<file path="src/rtl/rv_pkg.sv">
`default_nettype none
// +----------------------------------------------------------------+
// | rv_pkg: register-file write request type and widths shared by  |
// | the writeback arbiter and its result FIFO.  Rev 1.0            |
// +----------------------------------------------------------------+
package rv_pkg;

  localparam int REG_ADDR_W = 5;
  localparam int XLEN       = 32;

  typedef struct packed {
    logic [REG_ADDR_W-1:0] rd;
    logic [XLEN-1:0]       data;
  } wb_req_t;

endpackage
`default_nettype wire

</file>
<file path="src/rtl/wb_port_arbiter_sync_fifo.sv">
`default_nettype none
// +----------------------------------------------------------------+
// | sync_fifo: single-clock FIFO of write requests; head is shown  |
// | combinationally so a pop writes it in the same cycle. Rev 1.0  |
// +----------------------------------------------------------------+
module sync_fifo
  import rv_pkg::*;
#(
  parameter int DEPTH = 4,
  parameter int CNT_W = $clog2(DEPTH) + 1
) (
  input  logic             clk,
  input  logic             rst,
  input  logic             push,
  input  wb_req_t          push_data,
  input  logic             pop,
  output wb_req_t          head,
  output logic             full,
  output logic             empty,
  output logic [CNT_W-1:0] count
);

  localparam int PTR_W = $clog2(DEPTH);

  wb_req_t          mem [DEPTH];
  logic [PTR_W-1:0] wr_ptr;
  logic [PTR_W-1:0] rd_ptr;
  logic             do_push;
  logic             do_pop;

  assign full    = (count == CNT_W'(DEPTH));
  assign empty   = (count == '0);
  assign head    = mem[rd_ptr];
  assign do_push = push && !full;
  assign do_pop  = pop && !empty;

  // Pointers wrap naturally because DEPTH is a power of two.
  always_ff @(posedge clk or posedge rst) begin
    if (rst) begin
      wr_ptr <= '0;
      rd_ptr <= '0;
      count  <= '0;
    end else begin
      if (do_push) wr_ptr <= wr_ptr + PTR_W'(1);
      if (do_pop)  rd_ptr <= rd_ptr + PTR_W'(1);
      case ({do_push, do_pop})
        2'b10:   count <= count + CNT_W'(1);
        2'b01:   count <= count - CNT_W'(1);
        default: count <= count;
      endcase
    end
  end

  always_ff @(posedge clk) begin
    if (do_push) mem[wr_ptr] <= push_data;
  end

endmodule
`default_nettype wire

</file>
<file path="src/rtl/wb_port_arbiter.sv">
`default_nettype none
// +----------------------------------------------------------------+
// | wb_port_arbiter: shares the register-file write port between   |
// | pipeline writeback and buffered MDU results.  Rev 1.0          |
// +----------------------------------------------------------------+
module wb_port_arbiter
  import rv_pkg::*;
#(
  parameter int DEPTH        = 4,
  parameter int STARVE_LIMIT = 8,
  parameter int CNT_W        = $clog2(DEPTH) + 1
) (
  input  logic                  i_clk,
  input  logic                  i_rst,
  input  logic                  i_rd_wren_W,
  input  logic [REG_ADDR_W-1:0] i_rd_addr_W,
  input  logic [XLEN-1:0]       i_result_W,
  input  logic                  i_mdu_valid,
  input  logic [REG_ADDR_W-1:0] i_mdu_rd_addr,
  input  logic [XLEN-1:0]       i_mdu_data,
  output logic                  o_mdu_ready,
  output logic                  o_rf_wren,
  output logic [REG_ADDR_W-1:0] o_rf_addr,
  output logic [XLEN-1:0]       o_rf_data,
  output logic                  o_stall_W,
  output logic [CNT_W-1:0]      o_fifo_count
);

  localparam int STARVE_W = $clog2(STARVE_LIMIT + 1);

  logic                pipe_wr;
  logic                mdu_accept;
  logic                mdu_wr;
  logic                fifo_full;
  logic                fifo_empty;
  logic                push;
  logic                pop;
  logic                bypass;
  logic                pipe_win;
  wb_req_t             head;
  logic [STARVE_W-1:0] starve_cnt;
  logic [STARVE_W-1:0] starve_nxt;

  assign pipe_wr     = i_rd_wren_W && (i_rd_addr_W != '0);
  assign o_mdu_ready = !fifo_full;
  assign mdu_accept  = i_mdu_valid && o_mdu_ready;
  assign mdu_wr      = mdu_accept && (i_mdu_rd_addr != '0);

  always_comb begin
    pop       = 1'b0;
    bypass    = 1'b0;
    pipe_win  = 1'b0;
    o_rf_wren = 1'b0;
    o_rf_addr = '0;
    o_rf_data = '0;
    if (!i_rst) begin
      if (o_stall_W && !fifo_empty) begin
        // Forced drain: the frozen WB stage re-presents its write next cycle.
        pop       = 1'b1;
        o_rf_wren = 1'b1;
        o_rf_addr = head.rd;
        o_rf_data = head.data;
      end else if (pipe_wr) begin
        pipe_win  = 1'b1;
        o_rf_wren = 1'b1;
        o_rf_addr = i_rd_addr_W;
        o_rf_data = i_result_W;
      end else if (!fifo_empty) begin
        pop       = 1'b1;
        o_rf_wren = 1'b1;
        o_rf_addr = head.rd;
        o_rf_data = head.data;
      end else if (mdu_wr) begin
        bypass    = 1'b1;
        o_rf_wren = 1'b1;
        o_rf_addr = i_mdu_rd_addr;
        o_rf_data = i_mdu_data;
      end
    end
  end

  assign push = mdu_wr && !bypass && !i_rst;

  sync_fifo #(
    .DEPTH (DEPTH),
    .CNT_W (CNT_W)
  ) u_fifo (
    .clk       (i_clk),
    .rst       (i_rst),
    .push      (push),
    .push_data ('{rd: i_mdu_rd_addr, data: i_mdu_data}),
    .pop       (pop),
    .head      (head),
    .full      (fifo_full),
    .empty     (fifo_empty),
    .count     (o_fifo_count)
  );

  always_comb begin
    starve_nxt = starve_cnt;
    if (pop || fifo_empty) begin
      starve_nxt = '0;
    end else if (pipe_win && (starve_cnt < STARVE_W'(STARVE_LIMIT))) begin
      starve_nxt = starve_cnt + STARVE_W'(1);
    end
  end

  // A counter reaching the limit implies no pop this cycle, so the FIFO
  // is still non-empty when the stall pulse is presented.
  always_ff @(posedge i_clk or posedge i_rst) begin
    if (i_rst) begin
      starve_cnt <= '0;
      o_stall_W  <= 1'b0;
    end else begin
      starve_cnt <= starve_nxt;
      o_stall_W  <= !o_stall_W && !fifo_empty &&
                    (starve_nxt == STARVE_W'(STARVE_LIMIT));
    end
  end

endmodule
`default_nettype wire

</file>
<file path="config.mk">
export PLATFORM = ihp-sg13g2
export DESIGN_NAME = wb_port_arbiter
export DESIGN_NICKNAME = d
export VERILOG_FILES = /design/src/rtl/rv_pkg.sv /design/src/rtl/wb_port_arbiter_sync_fifo.sv /design/src/rtl/wb_port_arbiter.sv
export SDC_FILE = /design/constraint.sdc
export NUM_CORES = 1
export LEC_CHECK = 0
export ABC_AREA = 1
export CAP_MARGIN = 10
export CELL_PAD_IN_SITES_DETAIL_PLACEMENT = 1
export CELL_PAD_IN_SITES_GLOBAL_PLACEMENT = 1
export CORE_ASPECT_RATIO = 1.4
export CORE_MARGIN = 20
export CORE_UTILIZATION = 30
export DETAILED_ROUTE_END_ITERATION = 8
export DONT_BUFFER_PORTS = 1
export PLACE_DENSITY_LB_ADDON = 0.1
export SETUP_SLACK_MARGIN = 0.15
export SLEW_MARGIN = 20
export SYNTH_ARGS = -nofsm -noshare
export SYNTH_HDL_FRONTEND = slang
export SYNTH_HIERARCHICAL = 1
export SYNTH_SLANG_ARGS = --single-unit
</file>
<file path="constraint.sdc">
create_clock -name i_clk -period 2.55 [get_ports i_clk]
set_clock_uncertainty 0.2 [all_clocks]
set_input_delay 0.1275 -clock i_clk [delete_from_list [all_inputs] [get_ports i_clk]]
set_output_delay 0.1275 -clock i_clk [all_outputs]
set_load 0.01 [all_outputs]
</file>
<file path="ihp-sg13g2_excerpts/config.mk">
# Excerpt of ihp-sg13g2/config.mk
# The design's config.mk overrides what is set with ?=.
export DONT_USE_CELLS += \
sg13g2_lgcp_1 \
sg13g2_sighold \
sg13g2_slgcp_1 \
sg13g2_dfrbp_2
export CORE_MARGIN ?= 17.5
export PLACE_DENSITY ?= 0.65
export MIN_ROUTING_LAYER    ?= Metal2
export MAX_ROUTING_LAYER    ?= Metal5
</file>
<file path="ihp-sg13g2_excerpts/tech.lef">
# Excerpt of ihp-sg13g2/lef/sg13g2_tech.lef
LAYER Metal1
  TYPE ROUTING ;
  DIRECTION HORIZONTAL ;
  PITCH 0.42 ;
  WIDTH 0.16 ;
END Metal1
LAYER Metal2
  TYPE ROUTING ;
  DIRECTION VERTICAL ;
  PITCH 0.48 ;
  WIDTH 0.20 ;
END Metal2
LAYER Metal3
  TYPE ROUTING ;
  DIRECTION HORIZONTAL ;
  PITCH 0.42 ;
  WIDTH 0.20 ;
END Metal3
LAYER Metal4
  TYPE ROUTING ;
  DIRECTION VERTICAL ;
  PITCH 0.48 ;
  WIDTH 0.20 ;
END Metal4
LAYER Metal5
  TYPE ROUTING ;
  DIRECTION HORIZONTAL ;
  PITCH 0.42 ;
  WIDTH 0.20 ;
END Metal5
# Excerpt of ihp-sg13g2/lef/sg13g2_stdcell.lef
SITE CoreSite
  CLASS CORE ;
  SIZE 0.48 BY 3.78 ;
END CoreSite
</file>
<file path="ihp-sg13g2_excerpts/setRC.tcl">
# Excerpt of ihp-sg13g2/setRC.tcl
# kohm/um and pF/um, for estimates until the routed wires are extracted.
set_layer_rc -layer Metal2 -resistance 2.53519E-03 -capacitance 1.69121E-04
set_layer_rc -layer Metal3 -resistance 1.54329E-03 -capacitance 1.82832E-04
set_layer_rc -layer Metal4 -resistance 6.31424E-04 -capacitance 1.66454E-04
set_layer_rc -layer Metal5 -resistance 6.84051E-04 -capacitance 8.57431E-05
set_wire_rc -signal -resistance 2.07259E-03 -capacitance 1.73072E-04
set_wire_rc -clock -resistance 2.48603E-03 -capacitance 1.44812E-04
</file>
<file path="ihp-sg13g2_excerpts/cells.lib">
/* Excerpt of the cell library that the flow read, with its values unchanged. It holds, for a
   selection of cell families, the type with the most total area after synthesis of run 1. It also
   covers part of the worst setup path after synthesis of run 1. Delay tables are given for some
   arcs of that path. The other tables are samples, cut to their first index points. Other cells,
   attributes and tables are omitted. */
/* ihp-sg13g2/lib/sg13g2_stdcell_typ_1p20V_25C.lib */
library (sg13g2_stdcell_typ_1p20V_25C) {
  delay_model : table_lookup;
  capacitive_load_unit (1,pf);
  leakage_power_unit : "1pW";
  time_unit : "1ns";
  voltage_unit : "1V";
  input_threshold_pct_fall : 50;
  input_threshold_pct_rise : 50;
  nom_temperature : 25;
  nom_voltage : 1.2;
  output_threshold_pct_fall : 50;
  output_threshold_pct_rise : 50;
  slew_lower_threshold_pct_fall : 20;
  slew_lower_threshold_pct_rise : 20;
  slew_upper_threshold_pct_fall : 80;
  slew_upper_threshold_pct_rise : 80;
  operating_conditions (sg13g2_stdcell_typ_1p20V_25C) {
    process : 1;
    temperature : 25;
    voltage : 1.2;
  }
  power_lut_template (POWER_7x7ds1) {
    variable_1 : input_transition_time;
    variable_2 : total_output_net_capacitance;
  }
  lu_table_template (TIMING_DELAY_7x7ds1) {
    variable_1 : input_net_transition;
    variable_2 : total_output_net_capacitance;
  }
  power_lut_template (passive_POWER_7x1ds1) {
    variable_1 : input_transition_time;
  }
  cell (sg13g2_a21oi_1) {
    area : 9.072;
    cell_leakage_power : 114.477;
    pin (Y) {
      direction : "output";
      function : "!((A1*A2)+B1)";
    }
    pin (A1) {
      direction : "input";
      capacitance : 0.00301392;
    }
    pin (A2) {
      direction : "input";
      capacitance : 0.00304949;
    }
    pin (B1) {
      direction : "input";
      capacitance : 0.00287829;
    }
  }
  cell (sg13g2_buf_8) {
    area : 23.5872;
    pin (X) {
      direction : "output";
      function : "A";
      timing () {
        related_pin : "A";
        timing_sense : positive_unate;
        timing_type : combinational;
        cell_fall (TIMING_DELAY_7x7ds1) {
          index_1 ("0.0186, 0.0966, 0.174, 0.3294, 0.6408, 1.263, 2.5074");
          index_2 ("0.001, 0.1872, 0.312, 0.5184, 0.864, 1.44, 2.4");
          values ( \
            "0.0630408, 0.128584, 0.164302, 0.222447, 0.319423, 0.480942, 0.749679", \
            "0.100198, 0.166951, 0.202729, 0.260967, 0.357986, 0.519298, 0.787991", \
            "0.124937, 0.193854, 0.229647, 0.287936, 0.384826, 0.546217, 0.814808", \
            "0.160674, 0.234479, 0.270332, 0.328381, 0.425315, 0.58644, 0.855168", \
            "0.209615, 0.292884, 0.329405, 0.386781, 0.483137, 0.643491, 0.912004", \
            "0.270826, 0.368124, 0.405768, 0.465241, 0.5607, 0.720198, 0.98756", \
            "0.347584, 0.465706, 0.509064, 0.569767, 0.666411, 0.82741, 1.09411" \
          );
        }
      }
    }
    pin (A) {
      direction : "input";
      capacitance : 0.00856578;
    }
  }
  cell (sg13g2_dfrbpq_1) {
    area : 48.9888;
    cell_leakage_power : 510.516;
    pin (Q) {
      direction : "output";
      function : "IQ";
    }
    pin (CLK) {
      direction : "input";
      capacitance : 0.00276968;
      internal_power () {
        rise_power (passive_POWER_7x1ds1) {
          index_1 ("0.0186, 0.0966, 0.174");
          values ( \
            "0.0110468, 0.0106605, 0.0106869" \
          );
        }
      }
    }
    pin (D) {
      direction : "input";
      capacitance : 0.00141962;
    }
    pin (RESET_B) {
      direction : "input";
      capacitance : 0.00508666;
    }
    ff (IQ,IQN) {
      clear : "RESET_B'";
      clocked_on : "CLK";
      next_state : "D";
    }
  }
  cell (sg13g2_nand2_1) {
    area : 7.2576;
    cell_leakage_power : 81.2456;
    pin (Y) {
      direction : "output";
      function : "!(A*B)";
      internal_power () {
        related_pin : "B";
        rise_power (POWER_7x7ds1) {
          index_1 ("0.0186, 0.0966, 0.174");
          index_2 ("0.001, 0.0234, 0.039");
          values ( \
            "0.00191815, 0.00206323, 0.00203896", \
            "0.00176814, 0.00192937, 0.00193448", \
            "0.00188254, 0.00186873, 0.00190522" \
          );
        }
      }
    }
    pin (A) {
      direction : "input";
      capacitance : 0.00288593;
    }
    pin (B) {
      direction : "input";
      capacitance : 0.00297812;
    }
  }
  cell (sg13g2_nor2_2) {
    area : 10.8864;
    pin (Y) {
      direction : "output";
      function : "!(A+B)";
      timing () {
        related_pin : "A";
        timing_sense : negative_unate;
        timing_type : combinational;
        cell_fall (TIMING_DELAY_7x7ds1) {
          index_1 ("0.0186, 0.0966, 0.174, 0.3294, 0.6408, 1.263, 2.5074");
          index_2 ("0.001, 0.0234, 0.039, 0.0648, 0.108, 0.18, 0.3");
          values ( \
            "0.0236448, 0.0508169, 0.0683908, 0.097183, 0.145152, 0.224997, 0.357875", \
            "0.0488899, 0.091966, 0.11369, 0.145627, 0.195128, 0.275196, 0.407952", \
            "0.0630889, 0.119788, 0.147083, 0.184969, 0.24015, 0.323685, 0.457255", \
            "0.0821447, 0.160538, 0.196736, 0.246165, 0.313683, 0.409898, 0.552432", \
            "0.107761, 0.21851, 0.269656, 0.336558, 0.427792, 0.549322, 0.718819", \
            "0.140389, 0.295625, 0.369342, 0.466302, 0.592059, 0.759088, 0.979223", \
            "0.180284, 0.392225, 0.497334, 0.637543, 0.821696, 1.05597, 1.36156" \
          );
        }
      }
    }
    pin (A) {
      direction : "input";
      capacitance : 0.00580332;
    }
    pin (B) {
      direction : "input";
      capacitance : 0.00560432;
    }
  }
  cell (sg13g2_o21ai_1) {
    area : 9.072;
    cell_leakage_power : 126.64;
    pin (Y) {
      direction : "output";
      function : "!((A1+A2)*B1)";
    }
    pin (A1) {
      direction : "input";
      capacitance : 0.00337155;
    }
    pin (A2) {
      direction : "input";
      capacitance : 0.0033406;
    }
    pin (B1) {
      direction : "input";
      capacitance : 0.00320963;
    }
  }
}
</file>
# Use of the excerpt's cells after synthesis of run 1
# synth_cells_by_type
cell,count,total_area_um2
dfrbpq_1,160,7838.2
nand2_1,277,2010.4
o21ai_1,185,1678.3
a21oi_1,114,1034.2
buf_8,31,731.2
nor2_2,5,54.4
other types (21),269,2422.6
all cells,1041,15769.4

# Slew, load and delay along the worst setup path after synthesis of run 1
# OpenSTA, ideal clock, no wires.
# synth_path_start
kind,register to register
launch_clk_at_ns,0.0000
# synth_path_arcs
cell,pins,edge_in_out,input_transition_ns,fanout,load_cap_pF,cell_delay_ns
dfrbpq_1,CLK->Q,rise->rise,0.0000,5,0.0273,0.2232
nor2_2,A->Y,rise->fall,0.1186,5,0.0203,0.0934
nand2_1,A->Y,fall->rise,0.0625,2,0.0058,0.0510
inv_1,A->Y,rise->fall,0.0448,4,0.0145,0.0634
inv_1,A->Y,fall->rise,0.0543,5,0.0134,0.0707
buf_1,A->X,rise->rise,0.0671,10,0.0299,0.1545
nor2_1,A->Y,rise->fall,0.1300,2,0.0059,0.0754
nor3_1,C->Y,fall->rise,0.0497,2,0.0089,0.1362
inv_1,A->Y,rise->fall,0.1535,1,0.0055,0.0667
a21oi_2,B1->Y,fall->rise,0.0472,4,0.0117,0.0824
nand3_1,A->Y,rise->fall,0.0789,1,0.0022,0.0716
buf_1,A->X,fall->fall,0.0543,2,0.0110,0.0926
buf_8,A->X,fall->fall,0.0444,10,0.0619,0.0969
buf_8,A->X,fall->fall,0.0391,10,0.0315,0.0836
o21ai_1,A2->Y,fall->rise,0.0280,1,0.0014,0.0649
# synth_capture
arrival_ns,1.4267
required_ns,2.2235
slack_ns,0.7968

==> results of run 1 <==
==> how the worst max path moves through the flow <==
stage                                  endpoint
finish                            o_rf_data[22]
global route                      o_rf_data[17]
detailed placement  u_fifo/mem[0][21]$_DFFE_PP_
global placement    u_fifo/mem[0][12]$_DFFE_PP_
floorplan            u_fifo/mem[0][0]$_DFFE_PP_
CTS                               o_rf_data[19]
==> final cells by class <==
cell class                      instances  area, um^2  area share
Clock buffer                           49        1500      0.0791
Multi-Input combinational cell        732        6410       0.337
Timing Repair Buffer                  184        1830      0.0961
Sequential cell                       160        7840       0.412
Inverter                               62         359      0.0189
Tie cell                              148        1070      0.0565
==> state kept, by name, indices dropped and copies added (netlist names) <==
| signal | flops |
|---|---|
| u_fifo/wr_ptr | 2 |
| u_fifo/count | 3 |
| o_stall_W | 1 |
| u_fifo/mem | 148 |
| u_fifo/rd_ptr | 2 |
| starve_cnt | 4 |
==> power groups by stage <==
stage                     clock network [mW]  logic, mW  registers [mW]
after floorplan                            0       1.89            5.18
after global placement                     0       2.45            5.33
after detailed placement                   0       2.49            5.33
after CTS                               2.76       2.56            5.30
after global routing                    2.87       2.93            5.38
final                                   2.70       2.54            5.29
==> kinds of logic (layout without fill, tap and decap cells) <==
group	count (synthesis)	in the layout	share of synthesized area
multiplexers	1	1	0.00115
flip-flops	160	160	0.497
XOR/XNOR	7	7	0.00644
other	1	148	0.000460
AO/OA/AOI/OAI	375	375	0.233
buffers and inverters	148	295	0.0965
AND/OR/NAND/NOR	349	349	0.165
==> per-layer routing <==
layer / up-vias / global-route usage / wire (um)
Metal1: 4109 / - / -
Metal4: 2 / 0 / 184
Metal3: 39 / 0.120 / 18100
Metal2: 3569 / 0.168 / 20300
Metal5: - / 0 / 2
==> worst max-delay path, cell delays in order, from the launching register on <==
cell and delay [ns]:
dfrbpq_1 0.26, inv_1 0.10, nand2_1 0.08, inv_2 0.06, inv_2 0.08, buf_2 0.16
buf_2 0.16, buf_1 0.18, a21oi_1 0.10, a221oi_1 0.16, buf_2 0.12
==> placed cells by master, fill, tap and decap left out, types with 6 or more instances in the layout <==
master,synthesis,layout
nand2_1,277,276
xnor2_1,6,6
a221oi_1,37,37
dfrbpq_1,160,160
buf_16,0,16
buf_4,1,6
buf_2,19,37
nor2_2,5,6
buf_1,35,99
a21oi_1,114,114
a22oi_1,37,37
buf_8,31,33
inv_1,57,54
nor2_1,47,46
o21ai_1,185,185
nand3_1,9,9
nand2_2,5,6
dlygate4sd3_1,0,42
inv_2,4,6
tiehi,1,148
==> repair_timing <==
item                                    CTS  global route
endpoints found under the hold margin   172             0
endpoints found under the setup margin   23            46
pin swaps                                 0             4
hold buffers                             42             0
setup buffers                             0             2
gates resized for setup                   4            21
==> results.yml, run 1 <==
status:
  status: "finished, violations left"
  violations: "max-fanout violations"
power:
  p_per_area_nw_per_um2: 554
  finalPower_mw: 10.5
  p_sw_mw: 2.86
  pwr-share-seq: 0.503
  pwr-share-clk: 0.257
  p_int_mw: 7.67
  swShare: 0.272
  p_comb_frac: 0.241
  p_leak_nw: 2040
  vdd_drop_max_mv: 14.9
synth:
  synth_top_area_frac: 0.497
  ys_seq_area_frac: 0.497
  synth_cells: 1041
  ys_ff_latch: 160
  yosysMostFrequentCell: "nand2_1"
  synth-main-ff-cell: "dfrbpq_1"
  synth_area_per_cell_um2: 15.1
  syn_area_um2: 15800
  yosys-top-cells-count: "277 x nand2_1, 185 x o21ai_1, 160 x dfrbpq_1"
  synth_area_leaders: "dfrbpq_1 50%, nand2_1 13%, o21ai_1 11%, a21oi_1 6.6%, buf_8 4.6%"
  synth_top_cell_by_area: "dfrbpq_1"
  synth.distinct_cells: 27
  yosys_warnings: 4
sta:
  drv_fanout: 1
  fin_crit_sh: 0.852
  finalSetupTns_ns: 0
  slew_violations: 0
  clock.fmax_ghz: 0.460
  grt_setup_unrepaired: "false"
  final.setup.worst_slack_ns: 0.377
  relSlewSlack: 0.890
  setup_viol: 0
  fin_crit_ns: 2.17
  worstMarginPinSlew_ns: 0.276
  finalHoldViolations: 0
  holdWs_ns: 0.0758
die:
  taps: 0
  fp.coreArea_um2: 51900
  dieArea_um2: 72800
  placementRows: 71
  die_x_um: 234
  io-pin-count: 121
  initial_core_util: 0.304
  die_y_um: 311
layout:
  antenna_cells: 0
  post-route-util: 0.366
  drive_gt1_frac: 0.0861
  finalNetCount: 1415
  fill_cells: 3751
  area_delta_synth_final_pct: 20.6
  stdcell_count: 1335
  final_area_um2: 19000
grt:
  grt_max_degree: 17
  grt_pass1_wl_um: 59200
  antenna_found_initial: 0
  track_usage: 0.0710
  grt_pass1_vias: 8528
  grt_overflow_total: 0
critical_path:
  rrSetupSlack_ns: 0.43
  worstPathArrival_ns: 1.85
  crit_start: "u_fifo/count[2]$_DFFE_PP0P_"
  r2r_cells: 13
  rr_endpoint: "o_stall_W$_DFF_PP0_"
  worstSetupPathType: "reg2out"
  crit_required_ns: 2.22
  endpoint_kind: "output port"
  start_kind: "flip-flop"
  worst-path-max-fanout: 8
  r2r-start: "u_fifo/count[0]$_DFFE_PP0P_"
clock_network:
  clockBufferDepth: 3
  clk_pin_slew_ns: 0.03
  cts_num_sinks: 160
  clk_latency_ns: 0.37
  cts.htree.levels: 5
  cts-root-buf: "buf_8"
  cts_tree: "built"
  cts_buffers: 49
flow_run:
  drv_cap: 0
hold_path:
  hp-start: "u_fifo/wr_ptr[0]$_DFFE_PP0P_"
  worstHoldEndpoint: "u_fifo/wr_ptr[0]$_DFFE_PP0P_"
  whs_path_depth: 1
  hold_path.class: "reg2reg"
drt:
  drc: 0
  postRouteAntennaNets: 0
  vias: 7719
  firstDrtPassIters: 4
  first_iter_violations: 265
  wire_per_inst_um: 28.9
  vias_per_cell: 5.78
  finalWirelength_um: 38600
placement:
  hpwlAfterDp_um: 30000
  dp_cells: 1242
  placed_area_um2: 16700
  port_buffers: 0
  pre_cts_slack_ns: 0.337
  gp_congestion: 0.515
No activity file was read; power rests on OpenSTA's default activity.
==> run 2, diff against run 1 <==
--- a/config.mk
+++ b/config.mk
@@ -7,14 +7,11 @@
 export LEC_CHECK = 0
 export ABC_AREA = 1
 export CAP_MARGIN = 10
-export CELL_PAD_IN_SITES_DETAIL_PLACEMENT = 1
-export CELL_PAD_IN_SITES_GLOBAL_PLACEMENT = 1
 export CORE_ASPECT_RATIO = 1.4
 export CORE_MARGIN = 20
 export CORE_UTILIZATION = 30
 export DETAILED_ROUTE_END_ITERATION = 8
 export DONT_BUFFER_PORTS = 1
-export PLACE_DENSITY_LB_ADDON = 0.1
 export SETUP_SLACK_MARGIN = 0.15
 export SLEW_MARGIN = 20
 export SYNTH_ARGS = -nofsm -noshare
==> run 2 against run 1 <==
Against the previous run: the run still ends with max-fanout violations unresolved; via count rose by 4.7%; routed wire length fell by 2.5%; utilization barely moved; die area did not move; first-iteration DRC count rose by 85%; combinational power barely moved; register-to-register slack got worse by 0.10 ns; cell count did not move; largest power group unchanged; highest routed layer is now Metal4.
==> results.yml, run 2 (synthesis gave the netlist of run 1 again) <==
hold_path:
  whs_path_depth: 1
  hold_path.class: "reg2reg"
power:
  p_per_area_nw_per_um2: 556
  vdd_drop_max_mv: 21.8
  p_leak_nw: 2150
critical_path:
  slowest_delay_ns: 0.24
  r2r_cells: 12
  slowest_stage: "dfrbpq_1"
  cp.depth: 9
  endpoint_kind: "output port"
  crit_required_ns: 2.22
  start_kind: "flip-flop"
  crit_chain: "nor2_2, nand2_1, inv_1, nor2_2, inv_2, buf_2, buf_1, o21ai_1, a221oi_1"
  path_buf_inv: 4
  worstPathArrival_ns: 1.93
  critPathMostFrequentCell: "nor2_2"
  worst-path-max-fanout: 8
  cp_top_family: "buffers and inverters"
  worstSetupPathType: "reg2out"
grt:
  grt_pass1_wl_um: 56400
  grt_pass1_vias: 7886
  grt_max_degree: 17
  track_usage: 0.0679
  grt_overflow_total: 0
  antenna_found_initial: 1
die:
  dieArea_um2: 72800
  die_x_um: 234
  die_y_um: 311
  taps: 0
  initial_core_util: 0.304
  placementRows: 71
  io-pin-count: 121
  fp.coreArea_um2: 51900
layout:
  largest_register: "u_fifo/mem"
  drive_gt1_frac: 0.0810
  finalNetCount: 1413
  reg.largest.list: "u_fifo/mem x148, starve_cnt x4, u_fifo/count x3"
  largest_reg_flops: 148
  area_delta_synth_final_pct: 20.4
  fill_cells: 3363
  layout_common_cells: "277 x nand2_1, 185 x o21ai_1, 160 x dfrbpq_1"
  mostFrequentLayoutCell: "nand2_1"
  multi_input_area_um2: 6410
  regArea_um2: 7840
  stdcell_count: 1335
sta:
  worstMarginPinSlew_ns: 0.317
  slew_violations: 0
  fin_crit_ns: 2.26
  finalHoldViolations: 0
  finalSetupTns_ns: 0
  fin_crit_sh: 0.886
  drv_fanout: 1
  grt_setup_unrepaired: "true"
  setup_viol: 0
  relSlewSlack: 0.873
  clock.fmax_ghz: 0.443
drt:
  wire_per_inst_um: 28.1
  drc: 0
  vias: 8081
  firstDrtPassIters: 5
  postRouteAntennaNets: 0
  first_iter_violations: 489
  vias_per_cell: 6.05
  finalWirelength_um: 37600
placement:
  gp_congestion: 0.532
  hpwlAfterDp_um: 29000
  dp_cells: 1240
  port_buffers: 0
clock_network:
  clockBufferDepth: 3
  cts_num_sinks: 160
  cts-root-buf: "buf_8"
  cts_tree: "built"
  cts.htree.levels: 5
  clk_latency_ns: 0.37
  cts_buffers: 49
  clk_pin_slew_ns: 0.03
status:
  violations: "max-fanout violations"
  status: "finished, violations left"
flow_run:
  drv_cap: 0
[run 2: cell count changes in the layout (fill, tap and decap cells not counted)]
cell           previous run  this run
antennanp                 0         2
buf_1                    99       102
buf_2                    37        32
buf_4                     6         7
dlygate4sd3_1            42        41
inv_1                    54        56
inv_2                     6         5
inv_4                     2         1
nand2_1                 276       277
nand2_2                   6         5
[run 2: what timing repair did]
| action | CTS | global route |
|---|---|---|
| hold endpoints to repair | 172 | 0 |
| endpoints found under the setup margin | 0 | 38 |
| setup buffers | 0 | 3 |
| resized for setup | 0 | 14 |
| hold buffers | 41 | 0 |
[run 2: worst paths after layout]
check                                                     to  slack, ns                          from
max in group asynchronous       u_fifo/wr_ptr[0]$_DFFE_PP0P_       1.74                         i_rst
worst min register to register  u_fifo/wr_ptr[0]$_DFFE_PP0P_       0.08  u_fifo/wr_ptr[0]$_DFFE_PP0P_
worst min-delay path            u_fifo/wr_ptr[0]$_DFFE_PP0P_       0.08  u_fifo/wr_ptr[0]$_DFFE_PP0P_
worst max register to register   u_fifo/mem[0][22]$_DFFE_PP_       0.33   u_fifo/count[0]$_DFFE_PP0P_
min in group asynchronous                o_stall_W$_DFF_PP0_       0.16                         i_rst
worst max-delay path                           o_rf_data[22]       0.29   u_fifo/count[0]$_DFFE_PP0P_
[run 2: routing by layer]
| layer | wire length (um) | up-vias | global-route usage | share of wire |
|---|---|---|---|---|
| Metal5 | 0 | - | 0 | 0 |
| Metal4 | 1340 | 0 | 0.000594 | 0.036 |
| Metal3 | 16000 | 220 | 0.103 | 0.43 |
| Metal2 | 20200 | 3757 | 0.175 | 0.54 |
| Metal1 | - | 4104 | - | - |
[run 2: metrics by stage]
stage / utilization / instance area, um^2 / hold slack (ns) / setup WS [ns] / total power [mW]
2_1_floorplan: - / 16800 / 0.0604 / 0.797 / 7.07
3_3_place_gp: 0.322 / 16700 / 0.0712 / 0.457 / 7.70
3_5_place_dp: 0.323 / 16700 / 0.0687 / 0.324 / 7.78
4_1_cts: 0.364 / 18900 / 0.0581 / 0.173 / 10.6
5_1_grt: 0.366 / 19000 / 0.0995 / 0.133 / 11.1
6_report: 0.366 / 19000 / 0.0809 / 0.291 / 10.6
[run 2: cell type report]
type,count,area share
Timing Repair Buffer,182,0.0949
Clock buffer,49,0.0792
Multi-Input combinational cell,732,0.337
Sequential cell,160,0.413
Tie cell,148,0.0566
Antenna cell,2,0.000573
Inverter,62,0.0185
[run 2: worst register-to-register path, stage delays in order, from the launching register on]
cell	delay, ns
dfrbpq_1	0.26
nor2_2	0.12
nand2_2	0.05
inv_1	0.04
inv_1	0.07
nand3_1	0.15
nor3_1	0.20
inv_1	0.08
a21oi_2	0.13
nand3_1	0.27
buf_1	0.21
buf_1	0.18
o21ai_1	0.12
[run 2: power breakdown]
group / switching, mW / total [mW] / internal (mW)
sequential: 0.411 / 5.31 / 4.89
combinational: 1.63 / 2.54 / 0.911
clock: 0.848 / 2.71 / 1.86
==> run 3, diff against run 2 <==
==> constraint.sdc (replaced) <==
create_clock -name i_clk -period 2.55 [get_ports i_clk]
set_clock_uncertainty 0.2 [all_clocks]
set_input_delay 0.51 -clock i_clk [delete_from_list [all_inputs] [get_ports i_clk]]
set_output_delay 0.51 -clock i_clk [all_outputs]
set_load 0.01 [all_outputs]
==> run 3 against run 2 <==
Against the previous run: die area did not move; hold slack improved by 0.0050 ns; critical path depth did not move; the run still ends with max-fanout violations unresolved; critical path type is now in2out; largest cell class unchanged.
==> results.yml, run 3 (synthesis gave the netlist of run 1 again) <==
grt:
  grt_overflow_total: 0
  metal2_usage: 0.181
  use_metal3: 0.100
  grt_max_degree: 17
  grt.busiest_layer: "Metal2"
  track_usage: 0.0685
  use_metal4: 0.00143
  grt_pass1_wl_um: 56500
  antenna_found_initial: 0
  grt_pass1_vias: 7892
sta:
  fin_crit_ns: 2.33
  fin_crit_sh: 0.912
  clock.fmax_ghz: 0.430
  relSlewSlack: 0.900
  grt_setup_unrepaired: "true"
  slew_violations: 0
  worstMarginPinSlew_ns: 0.250
  setup_viol: 0
  finalHoldViolations: 0
  finalSetupTns_ns: 0
  drv_fanout: 1
die:
  initial_core_util: 0.304
  taps: 0
  placementRows: 71
  die_x_um: 234
  die_y_um: 311
  dieArea_um2: 72800
  fp.coreArea_um2: 51900
  io-pin-count: 121
status:
  status: "finished, violations left"
  violations: "max-fanout violations"
power:
  p_leak_nw: 2130
  p_comb_frac: 0.269
  finalPower_mw: 11.0
  swShare: 0.273
  p_int_mw: 7.97
  vdd_drop_max_mv: 19.2
  p_sw_mw: 2.99
  pwr-share-seq: 0.483
  p_per_area_nw_per_um2: 557
  pwr-share-clk: 0.248
critical_path:
  worst-path-max-fanout: 8
  start_kind: "primary input"
  worstSetupPathType: "in2out"
  crit_required_ns: 1.84
  endpoint_kind: "output port"
  worstPathArrival_ns: 1.62
placement:
  gp_congestion: 0.531
  port_buffers: 0
  hpwlAfterDp_um: 29100
clock_network:
  hold_buffers: 0
  cts-root-buf: "buf_8"
  clk_pin_slew_ns: 0.03
  cts_buffers: 49
  cts_tree: "built"
  clockBufferDepth: 3
  cts.htree.levels: 5
  cts_num_sinks: 160
  clk_latency_ns: 0.38
layout:
  largest_register: "u_fifo/mem"
  mostFrequentLayoutCell: "nand2_1"
  drive_gt1_frac: 0.162
  antenna_cells: 0
  finalNetCount: 1444
  layout_common_cells: "262 x nand2_1, 185 x o21ai_1, 156 x dfrbpq_1"
  largest_reg_flops: 148
  area_delta_synth_final_pct: 24.7
  reg.largest.list: "u_fifo/mem x148, starve_cnt x4, u_fifo/count x3"
hold_path:
  hold_path.class: "reg2reg"
flow_run:
  drv_cap: 0
drt:
  wire_per_inst_um: 27.8
  firstDrtPassIters: 4
  postRouteAntennaNets: 0
  drc: 0
  metal4_wirelength_um: 1990
  vias: 8351
  vias_per_cell: 6.12
  finalWirelength_um: 37900
  dr_wl_metal3_um: 15500
  first_iter_violations: 453
  wl_metal2_um: 20400
## run 3: cell count changes in the layout (fill, tap and decap cells not counted), moves of 5 or more
cell,change
buf_2,+44
dlygate4sd3_1,-41
buf_4,+20
buf_8,+15
nand2_1,-15
nand2_2,+15
buf_1,-14
buf_16,+7
inv_1,-5
## run 3: routing by layer
| metal | part of all wire | vias to the layer above |
|---|---|---|
| Metal5 | 0.00013 | - |
| Metal3 | 0.41 | 327 |
| Metal2 | 0.54 | 3863 |
| Metal4 | 0.052 | 2 |
| Metal1 | - | 4159 |
## run 3: power by group through the flow
stage                     Clock (mW)  Combinational (mW)  Sequential [mW]
after CTS                       2.74                2.68             5.30
after floorplan                    0                1.89             5.18
final                           2.71                2.95             5.30
after detailed placement           0                2.57             5.31
after global routing            2.85                3.30             5.37
after global placement             0                2.51             5.29
## run 3: worst max-delay path, cell delays in order
cell and delay, ns:
nor2_1 0.05, nand3_1 0.18, nand2_1 0.08, inv_2 0.11, buf_1 0.17, buf_1 0.17, a21oi_1 0.13, a221oi_1 0.10
buf_2 0.11
## run 3: path summary, 6_finish.rpt
path	startpoint	endpoint	slack, ns	depth (start not counted)
max in group asynchronous	i_rst	starve_cnt[1]$_DFF_PP0_	1.82	2
setup / recovery	i_rd_addr_W[0]	o_rf_addr[4]	0.22	9
min in group asynchronous	i_rst	u_fifo/count[2]$_DFFE_PP0P_	0.26	1
hold reg to reg	u_fifo/wr_ptr[0]$_DFFE_PP0P_	u_fifo/wr_ptr[0]$_DFFE_PP0P_	0.09	1
setup reg to reg	u_fifo/count[0]$_DFFE_PP0P_	u_fifo/mem[0][36]$_DFFE_PP_	0.29	21
hold / removal	u_fifo/wr_ptr[0]$_DFFE_PP0P_	u_fifo/wr_ptr[0]$_DFFE_PP0P_	0.09	1
## run 3: stage by stage
| stage | instances | cell area, um^2 | setup WS, ns | utilization | hold slack, ns |
|---|---|---|---|---|---|
| after floorplan | 1188 | 16800 | 0.652 | - | 0.0604 |
| after global placement | 1274 | 17100 | 0.0821 | 0.330 | 0.0706 |
| after detailed placement | 1274 | 17100 | 0.0724 | 0.330 | 0.0743 |
| after CTS | 1339 | 18900 | 0.124 | 0.364 | 0.0783 |
| after global routing | 1364 | 19700 | 0.0670 | 0.379 | 0.0741 |
| final | 1364 | 19700 | 0.225 | 0.379 | 0.0859 |
## run 3: repair_timing
item,in CTS,in global routing
pin swaps,6,38
setup buffers,16,25
setup endpoints to repair,37,182
resized for setup,38,109
hold endpoints to repair,0,0
## run 3: layout make-up
type                       instances  area (um^2)
fill                            3313        32200
sequential                       160         7850
multi-input combinational        732         6480
timing repair buffer             213         2390
clock buffer                      49         1500
tie                              148         1070
inverter                          62          376
